`config.mk`:
```
export PLATFORM = ihp-sg13g2
export DESIGN_NAME = obi_bram_adapter
export DESIGN_NICKNAME = d
export VERILOG_FILES = /design/src/rtl/obi_bram_adapter.sv
export SDC_FILE = /design/constraint.sdc
export NUM_CORES = 1
export LEC_CHECK = 0
export BUFFER_PORTS_ARGS = -buffer_cell sg13g2_buf_2
export CAP_MARGIN = 0
export CORE_UTILIZATION = 40
export CTS_CLUSTER_DIAMETER = 50
export DETAILED_ROUTE_END_ITERATION = 7
export PLACE_DENSITY = 0.75
export SLEW_MARGIN = 20
export SYNTH_ARGS = -nofsm -noshare
export SYNTH_HDL_FRONTEND = slang
export SYNTH_SLANG_ARGS = --single-unit
```
`constraint.sdc`:
```
create_clock -name clk_i -period 1.1 [get_ports clk_i]
set_input_delay 0.055 -clock clk_i [delete_from_list [all_inputs] [get_ports clk_i]]
set_output_delay 0.055 -clock clk_i [all_outputs]
set_load 0.01 [all_outputs]
```
`src/rtl/obi_bram_adapter.sv`:
```
// OBI subordinate front-end for a single-port byte-write BRAM with 2-entry response skid FIFO.
// Define OBI_BRAM_ERR_EN to reject out-of-range or be==0 accesses with an error response.
module obi_bram_adapter #(
    parameter int NB_COL    = 4,
    parameter int COL_WIDTH = 8,
    parameter int RAM_DEPTH = 1024,
    parameter int AddrWidth = 32
) (
    input  logic                              clk_i,
    input  logic                              rst_ni,
    input  logic                              obi_req_i,
    output logic                              obi_gnt_o,
    input  logic [AddrWidth-1:0]              obi_addr_i,
    input  logic                              obi_we_i,
    input  logic [NB_COL-1:0]                 obi_be_i,
    input  logic [NB_COL*COL_WIDTH-1:0]       obi_wdata_i,
    output logic                              obi_rvalid_o,
    input  logic                              obi_rready_i,
    output logic [NB_COL*COL_WIDTH-1:0]       obi_rdata_o,
    output logic                              obi_err_o,
    output logic                              mem_req_o,
    output logic [$clog2(RAM_DEPTH)-1:0]      mem_addr_o,
    output logic [NB_COL*COL_WIDTH-1:0]       mem_wdata_o,
    output logic [NB_COL-1:0]                 mem_bwe_o,
    input  logic [NB_COL*COL_WIDTH-1:0]       mem_rdata_i
);

    localparam int DataWidth = NB_COL * COL_WIDTH;
    localparam int ByteOff   = $clog2(NB_COL);
    localparam int WordAw    = $clog2(RAM_DEPTH);

    logic                 pending_q;
    logic                 pend_we_q;
    logic [1:0]           cnt_q;
    logic [1:0]           cnt_d;
    logic                 wr_ptr_q;
    logic                 rd_ptr_q;
    logic [DataWidth-1:0] fifo_rdata_q [2];
    logic [1:0]           outst;
    logic                 hs;
    logic                 acc_err;
    logic                 rsp_err;
    logic                 head_err;
    logic                 push;
    logic                 pop;
    logic                 fifo_nempty;
    logic [DataWidth-1:0] rsp_rdata;
    logic                 unused_addr;

    assign unused_addr = ^obi_addr_i;

    assign outst     = {1'b0, pending_q} + cnt_q;
    assign obi_gnt_o = obi_req_i && (outst < 2'd2) && rst_ni;
    assign hs        = obi_gnt_o;

`ifdef OBI_BRAM_ERR_EN
    logic pend_err_q;
    logic fifo_err_q [2];

    assign acc_err  = (obi_addr_i[AddrWidth-1:ByteOff+WordAw] != '0) ||
                      (obi_be_i == '0);
    assign rsp_err  = pend_err_q;
    assign head_err = fifo_err_q[rd_ptr_q];

    always_ff @(posedge clk_i or negedge rst_ni) begin
        if (!rst_ni) begin
            pend_err_q <= 1'b0;
        end else begin
            pend_err_q <= hs && acc_err;
        end
    end

    always_ff @(posedge clk_i) begin
        if (push) begin
            fifo_err_q[wr_ptr_q] <= rsp_err;
        end
    end
`else
    assign acc_err  = 1'b0;
    assign rsp_err  = 1'b0;
    assign head_err = 1'b0;
`endif

    assign mem_req_o   = hs && !acc_err;
    assign mem_addr_o  = obi_addr_i[ByteOff +: WordAw];
    assign mem_wdata_o = obi_wdata_i;
    assign mem_bwe_o   = (mem_req_o && obi_we_i) ? obi_be_i : '0;

    // Writes and rejected accesses never expose the BRAM read port.
    assign rsp_rdata   = (pend_we_q || rsp_err) ? '0 : mem_rdata_i;

    assign fifo_nempty = (cnt_q != 2'd0);
    assign push        = pending_q && (fifo_nempty || !obi_rready_i);
    assign pop         = fifo_nempty && obi_rready_i;
    assign cnt_d       = cnt_q + {1'b0, push} - {1'b0, pop};

    assign obi_rvalid_o = pending_q || fifo_nempty;

    always_comb begin
        obi_rdata_o = '0;
        obi_err_o   = 1'b0;
        if (fifo_nempty) begin
            obi_rdata_o = fifo_rdata_q[rd_ptr_q];
            obi_err_o   = head_err;
        end else if (pending_q) begin
            obi_rdata_o = rsp_rdata;
            obi_err_o   = rsp_err;
        end
    end

    always_ff @(posedge clk_i or negedge rst_ni) begin
        if (!rst_ni) begin
            pending_q <= 1'b0;
            pend_we_q <= 1'b0;
            cnt_q     <= 2'd0;
            wr_ptr_q  <= 1'b0;
            rd_ptr_q  <= 1'b0;
        end else begin
            pending_q <= hs;
            pend_we_q <= hs && obi_we_i;
            cnt_q     <= cnt_d;
            if (push) begin
                wr_ptr_q <= ~wr_ptr_q;
            end
            if (pop) begin
                rd_ptr_q <= ~rd_ptr_q;
            end
        end
    end

    always_ff @(posedge clk_i) begin
        if (push) begin
            fifo_rdata_q[wr_ptr_q] <= rsp_rdata;
        end
    end

    // The grant rule caps outstanding at 2, so a full FIFO never sees a push.
    assert property (@(posedge clk_i) disable iff (!rst_ni)
        !(push && cnt_q == 2'd2));

endmodule

```
==> results of run 1 <==
==> power by group <==
| group | internal, uW | switching (uW) | total, uW |
|---|---|---|---|
| clock | 1120 | 727 | 1850 |
| sequential | 5060 | 387 | 5450 |
| combinational | 1920 | 1270 | 3180 |
| total | 8100 | 2380 | 10500 |
==> logic make-up after synthesis <==
group                     Yosys count  share of synthesized area (%)
and+or+nand+nor                   116                           14.7
xor gates and xnor gates            2                          0.405
other                               2                          0.202
buffers and inverters              75                           11.4
DFF                                70                           47.8
muxes                              64                           16.3
AOI/OAI and AO/OA                  73                           9.30
==> layer usage <==
metal   vias to the layer above  track usage [%]  part of all wire, %
Metal4                        0            0.240                  1.1
Metal3                       37             10.5                   43
Metal2                     1438             17.0                   56
Metal1                     1694                -                    -
Metal5                        -                0                    0
==> registers in the layout (all words and copies together), names as in the netlist <==
register / cells
cnt_q: 2
pending_q: 1
rd_ptr_q: 1
pend_we_q: 1
fifo_rdata_q: 64
wr_ptr_q: 1
==> worst min path at each step <==
stage                     from                             to  slack [ns]  cells past startpoint
2_1_floorplan           rst_ni             cnt_q[0]$_DFF_PN0_        0.15                      0
3_3_place_gp     obi_addr_i[2]                  mem_addr_o[0]        0.11                      0
3_5_place_dp     obi_addr_i[2]                  mem_addr_o[0]        0.11                      0
4_1_cts         mem_rdata_i[5]   fifo_rdata_q[0][5]$_DFFE_PP_      0.0002                      3
5_1_grt         mem_rdata_i[8]   fifo_rdata_q[0][8]$_DFFE_PP_       0.003                      3
6_report       mem_rdata_i[11]  fifo_rdata_q[1][11]$_DFFE_PP_        0.02                      3
==> metrics by stage <==
stage	TNS (ns)	util, %	hold WS [ns]	cells
floorplan	0	-	0.152	465
global placement	0	45.8	0.110	522
detailed placement	0	45.8	0.110	522
CTS	-2.88	52.4	0.000208	571
global route	-6.02	54.8	0.00312	597
finish	-2.18	54.8	0.0152	597
==> cell usage in the layout (no fill, tap or decap) <==
master / netlist / routed
sg13g2_tiehi: 1 / 64
sg13g2_nor2_2: 0 / 1
sg13g2_nor2b_1: 67 / 40
sg13g2_nor2b_2: 0 / 27
sg13g2_buf_4: 0 / 8
sg13g2_a22oi_1: 1 / 1
sg13g2_buf_1: 62 / 28
sg13g2_dfrbpq_1: 70 / 65
sg13g2_buf_2: 5 / 96
sg13g2_xnor2_1: 2 / 2
sg13g2_nand2b_2: 1 / 1
sg13g2_a21oi_1: 35 / 33
sg13g2_mux2_1: 60 / 60
sg13g2_and3_1: 1 / 1
sg13g2_dlygate4sd3_1: 0 / 24
sg13g2_buf_8: 2 / 35
sg13g2_and2_1: 5 / 5
sg13g2_nor2_1: 3 / 2
sg13g2_nand3_1: 34 / 34
sg13g2_tielo: 1 / 1
sg13g2_nor3_1: 1 / 1
sg13g2_a21o_1: 1 / 1
sg13g2_inv_1: 0 / 10
sg13g2_nand2_1: 2 / 2
sg13g2_buf_16: 6 / 6
sg13g2_dfrbpq_2: 0 / 5
sg13g2_a21oi_2: 0 / 2
sg13g2_mux2_2: 4 / 4
sg13g2_or2_1: 1 / 1
sg13g2_nand2b_1: 1 / 1
sg13g2_o21ai_1: 36 / 36
==> final cells by class <==
| type | instances | area, sq um |
|---|---|---|
| fill | 938 | 7980 |
| sequential | 70 | 3440 |
| multi-input combinational | 255 | 3030 |
| timing repair buffer | 180 | 2290 |
| tie | 65 | 472 |
| clock buffer | 17 | 392 |
| clock inverter | 10 | 54.4 |
==> worst max-delay path, delay by kind of cell, from the launching register on <==
kind                   cells  cell delay, ns
buffers and inverters      4            0.36
and+or+nand+nor            2            0.20
DFF                        1            0.19
AOI/OAI and AO/OA          1            0.07
==> what timing repair did <==
| item | CTS | global route |
|---|---|---|
| setup buffers | 8 | 16 |
| hold buffers | 14 | 10 |
| endpoints found under the setup margin | 39 | 74 |
| endpoints found under the hold margin | 22 | 16 |
| pin swaps | 5 | 7 |
| gates resized for setup | 72 | 23 |
==> impl_metrics.tcl, run 1 <==
set metrics [dict create \
    finalWorstPathRequiredPeriod_ns 1.20 \
    postSynth.topFlopCell "sg13g2_dfrbpq_1" \
    area_growth_pct 34.8 \
    slowest_stage "sg13g2_dfrbpq_2" \
    netlist_top_cells_count "sg13g2_dfrbpq_1, sg13g2_nor2b_1, sg13g2_buf_1, sg13g2_mux2_1, sg13g2_o21ai_1" \
    finish.instance_area_sq_mm 0.00967 \
    maximum_number_of_pins_on_one_net_before_global_route_repair 17 \
    tritoncts_num_sinks 70 \
    routedWlPerCell_um 23.8 \
    crit_path_cell_trace "nor2_2, buf_8, buf_16, buf_16, nand3_1, o21ai_1, buf_2" \
    path_clk_slew_ns 0.03 \
    peak_ir_drop_on_the_vdd_network_v 0.0150 \
    metal2_length_mm 7.97 \
    number_of_max_fanout_violations_in_the_final_report 1 \
    final_min_period_over_clock_period_pct 109 \
    kind_of_capture_point_of_the_worst_setup_path "primary output" \
    synth.largest_area_cell "sg13g2_dfrbpq_1" \
    outcome "finished, violations left" \
    floorplan.die.width_um 169 \
    critical_path_class "reg -> out" \
    max_fanout_on_critical_path 8 \
    final_hold_viol_count 0 \
    setup-violations-final 38 \
    numCtsBuffers 17 \
    startpoint_class "flip-flop" \
    postRouteWirelength_mm 14.2 \
    remaining_drc_errors 0 \
    hold_class "in -> reg" \
    max_slew_margin_pct 92.5 \
    place.port_buffers 79 \
    synth_cell_types 24 \
    placementRows 35 \
    p_per_area_mw_per_mm2 1080 \
    yosysMostFrequentCell "sg13g2_dfrbpq_1" \
    floorplan.die_area_sq_mm 0.0285 \
    crit_arrival_ns 1.14 \
    insertedDiodeCount 0 \
    final_nets 694 \
    critPathCapture "obi_rdata_o[15]" \
    tritoncts "built" \
    post_route_cells_drive_above_1_share_pct 31.0 \
    tightest_slew_ns 0.187 \
    place_worst_setup_slack_ns 0.0500 \
    dr_wl_metal3_mm 6.07 \
    syn-cell-area_sq_mm 0.00718 \
    placement.cell_area_sq_mm 0.00808 \
    root_buffer "sg13g2_buf_4" \
    total_power_uw 10500 \
    vias 3169 \
    timing.final.ws_setup_ns -0.0974 \
    ys.warnings.count 1 \
    cts_max_level 4 \
    first_global_vias 3313 \
    track_usage_pct 6.73 \
    grt_pass1_wl_mm 21.9 \
    antenna_violating_nets_post_route 0 \
    grt_remaining_overflow 0 \
    rr_worst_depth 5 \
    drt-pass1-iter-count 4 \
    floorplan.io_pins 187 \
    violations "fanout limit, setup timing" \
    routed-wl-metal4_um 158 \
    cp_common_cell "sg13g2_buf_16" \
    rsz0062_at_grt "true" \
    worst_r2r_startpoint "cnt_q[0]$_DFF_PN0_" \
    cts_max_path_buffers 2 \
    clock_insertion_delay_at_the_later_pin_of_the_skew_report_ns 0.33 \
    skew_ns 0.00517 \
    tapCellCount 0 \
    fp.coreArea_sq_mm 0.0177 \
    cp.required_ns 1.04 \
    start_point_of_the_critical_path "cnt_q[0]$_DFF_PN0_" \
    power.static_leakage_uw 0.582 \
    max_clock_freq_ghz 0.835 \
    synth-seq-area-share_pct 47.8 \
    r2r-end "fifo_rdata_q[1][2]$_DFFE_PP_" \
    dr.first_iter.drc_count 139 \
    gp_congestion 0.555 \
    start_util_pct 40.6 \
    critPathMaxStageDelay_ns 0.19 \
    synth_seq_cells 70 \
    rrSetupSlack_ns 0.05 \
    synth.avg_cell_area_sq_um 17.9 \
    place.detailed.hpwl_mm 9.97 \
    synth.top_cells.by_area "sg13g2_dfrbpq_1, sg13g2_mux2_1, sg13g2_nor2b_1, sg13g2_buf_1, sg13g2_o21ai_1" \
    netlist.area_leader.share_pct 47.8 \
    post_synth_inst_count 402 \
    grt_antenna_before_repair 0 \
    slew_viol_final 0 \
    die-height_um 169 \
    vias_per_cell 5.31 \
    drv.max_cap_violation_count 0 \
]
Power figures use the tool's default switching activity.
==> run 2, diff against run 1 <==
- ABC_AREA: default -> 1
==> impl_metrics.tcl, run 2 <==
set metrics [dict create \
    synth-seq-area-share_pct 47.5 \
    grt_antenna_before_repair 0 \
    number_of_max_fanout_violations_in_the_final_report 1 \
    fp.coreArea_sq_mm 0.0177 \
    floorplan.io_pins 187 \
    maximum_number_of_pins_on_one_net_before_global_route_repair 17 \
    post_synth_inst_count 545 \
    tritoncts_num_sinks 70 \
    synth_seq_cells 70 \
    synth_cell_types 21 \
    finalWorstPathRequiredPeriod_ns 1.20 \
    largest_register_ff_count 64 \
    hold_class "in -> reg" \
    synth.avg_cell_area_sq_um 13.2 \
    placement.cell_area_sq_mm 0.00822 \
    yosysMostFrequentCell "sg13g2_o21ai_1" \
    skew_ns 0.00134 \
    final_cell_mix "sg13g2_o21ai_1, sg13g2_inv_1, sg13g2_nand2_1" \
    routedWlPerCell_um 20.0 \
    final_nets 844 \
    postRouteWirelength_mm 14.9 \
    place.detailed.hpwl_mm 10.6 \
    power.static_leakage_uw 0.557 \
    cts_max_path_buffers 2 \
    max_clock_freq_ghz 0.835 \
    floorplan.die.width_um 169 \
    postSynth.topFlopCell "sg13g2_dfrbpq_1" \
    vias 3889 \
    grt_pass1_wl_mm 22.6 \
    kind_of_capture_point_of_the_worst_setup_path "primary output" \
    crit_arrival_ns 1.14 \
    vias_per_cell 5.21 \
    critical_path_class "reg -> out" \
    netlist.area_leader.share_pct 47.5 \
    die-height_um 169 \
    dr.first_iter.drc_count 145 \
    grt_remaining_overflow 0 \
    gp_congestion 0.544 \
    numCtsBuffers 17 \
    slew_viol_final 0 \
    timing.final.ws_setup_ns -0.0974 \
    netlist_top_cells_count "sg13g2_o21ai_1, sg13g2_inv_1, sg13g2_nand2_1, sg13g2_dfrbpq_1, sg13g2_buf_1" \
    first_global_vias 3763 \
    antenna_violating_nets_post_route 0 \
    final_min_period_over_clock_period_pct 109 \
    p_per_area_mw_per_mm2 1230 \
    start_util_pct 40.7 \
    drt-pass1-iter-count 5 \
    cts_max_level 4 \
    setup-violations-final 39 \
    tapCellCount 0 \
    peak_ir_drop_on_the_vdd_network_v 0.0177 \
    finish.instance_area_sq_mm 0.00992 \
    syn-cell-area_sq_mm 0.00722 \
    track_usage_pct 6.79 \
    place.port_buffers 79 \
    placementRows 35 \
    root_buffer "sg13g2_buf_4" \
    drv.max_cap_violation_count 0 \
    ys.warnings.count 1 \
    insertedDiodeCount 0 \
    post_route_cells_drive_above_1_share_pct 24.5 \
    area_growth_pct 37.4 \
    cp.required_ns 1.04 \
    layout_commonest_cell "sg13g2_o21ai_1" \
    startpoint_class "flip-flop" \
    max_fanout_on_critical_path 8 \
    top_register "fifo_rdata_q" \
    final_core_occ_pct 56.0 \
    rsz0062_at_grt "true" \
    path_clk_slew_ns 0.03 \
    floorplan.die_area_sq_mm 0.0287 \
    clock_insertion_delay_at_the_later_pin_of_the_skew_report_ns 0.32 \
    synth.largest_area_cell "sg13g2_dfrbpq_1" \
    outcome "finished, violations left" \
    tightest_slew_ns 0.183 \
    remaining_drc_errors 0 \
    top_regs "fifo_rdata_q x64, cnt_q x2" \
    violations "fanout limit, setup timing" \
    synth.top_cells.by_area "sg13g2_dfrbpq_1, sg13g2_o21ai_1, sg13g2_nand2_1, sg13g2_inv_1, sg13g2_buf_1" \
    max_slew_margin_pct 92.7 \
    tritoncts "built" \
    final_hold_viol_count 0 \
]
-- run 2: cell types whose count changed after synthesis, sizes merged, moves of 2 or more --
cell | before | now
inv | 0 | 110
xnor2 | 2 | 4
nor3 | 1 | 5
nand2b | 2 | 0
o21ai | 36 | 128
and2 | 5 | 0
mux2 | 64 | 0
nor2 | 3 | 5
nor2b | 67 | 3
nand2 | 2 | 107
nand3 | 34 | 1
-- run 2: cell type report --
| class | count | area (sq um) |
|---|---|---|
| Fill cell | 1002 | 7800 |
| Sequential cell | 70 | 3430 |
| Multi-Input combinational cell | 288 | 2570 |
| Timing Repair Buffer | 187 | 2370 |
| Inverter | 110 | 617 |
| Tie cell | 65 | 472 |
| Clock buffer | 17 | 392 |
| Clock inverter | 10 | 54.4 |
-- run 2: critical path, stage by stage, from the launching register on --
cell and delay (ns):
sg13g2_dfrbpq_2 0.19, sg13g2_nor2_2 0.08, sg13g2_buf_2 0.11, sg13g2_buf_8 0.09, sg13g2_buf_16 0.07, sg13g2_a21oi_2 0.03
sg13g2_o21ai_1 0.07, sg13g2_o21ai_1 0.08, sg13g2_buf_2 0.10
-- run 2: metal layers --
metal / GRT usage (%) / wire length, um / vias to the layer above
Metal3: 10.1 / 5900 / 137
Metal5: 0 / 0 / -
Metal1: - / - / 2028
Metal4: 0.318 / 613 / 0
Metal2: 17.6 / 8420 / 1724
-- run 2: repair_timing --
item	in CTS	in global routing
setup buffers	6	14
hold buffers	32	0
gates resized for setup	45	58
pin swaps	8	13
endpoints found under the hold margin	56	0
cloned	0	0
endpoints found under the setup margin	38	96
-- run 2: where the power goes --
part | switching, uW | internal, uW
Combinational | 2660 | 2340
Sequential | 306 | 5110
Clock | 706 | 1120
Total | 3670 | 8570
-- run 2: cell families (layout without fill, tap and decap cells) --
| family | after synthesis | in the layout | share of synthesized area (%) |
|---|---|---|---|
| AO/OA/AOI/OAI | 162 | 162 | 20.4 |
| XOR/XNOR | 4 | 4 | 0.805 |
| buffers and inverters | 185 | 324 | 18.3 |
| flip-flops | 70 | 70 | 47.5 |
| other | 2 | 65 | 0.201 |
| AND/OR/NAND/NOR | 122 | 122 | 12.7 |
-- run 2: path summary, 6_finish.rpt --
path                            slack, ns  depth (start not counted)                            end                          start
worst max-delay path                 -0.1                          8                obi_rdata_o[15]             cnt_q[0]$_DFF_PN0_
worst min-delay path                 0.02                          5   fifo_rdata_q[1][2]$_DFFE_PP_                 mem_rdata_i[2]
worst max register to register      -0.01                          9  fifo_rdata_q[0][11]$_DFFE_PP_             cnt_q[0]$_DFF_PN0_
worst min register to register       0.30                          2  fifo_rdata_q[1][16]$_DFFE_PP_  fifo_rdata_q[1][16]$_DFFE_PP_
max in group asynchronous            0.74                          2           rd_ptr_q$_DFFE_PN0P_                         rst_ni
min in group asynchronous            0.34                          2            pending_q$_DFF_PN0_                         rst_ni
-- run 2: per-stage QoR --
step | setup slack (ns) | setup TNS, ns | hold WS (ns) | total power, uW | instances
floorplan | 0.185 | 0 | 0.152 | 7960 | 608
global placement | 0.0666 | 0 | 0.110 | 9320 | 669
detailed placement | 0.0165 | 0 | 0.110 | 9490 | 669
CTS | -0.105 | -3.11 | 0.000331 | 11800 | 733
global route | -0.180 | -5.73 | 0.0117 | 13000 | 747
finish | -0.0974 | -2.08 | 0.0180 | 12200 | 747
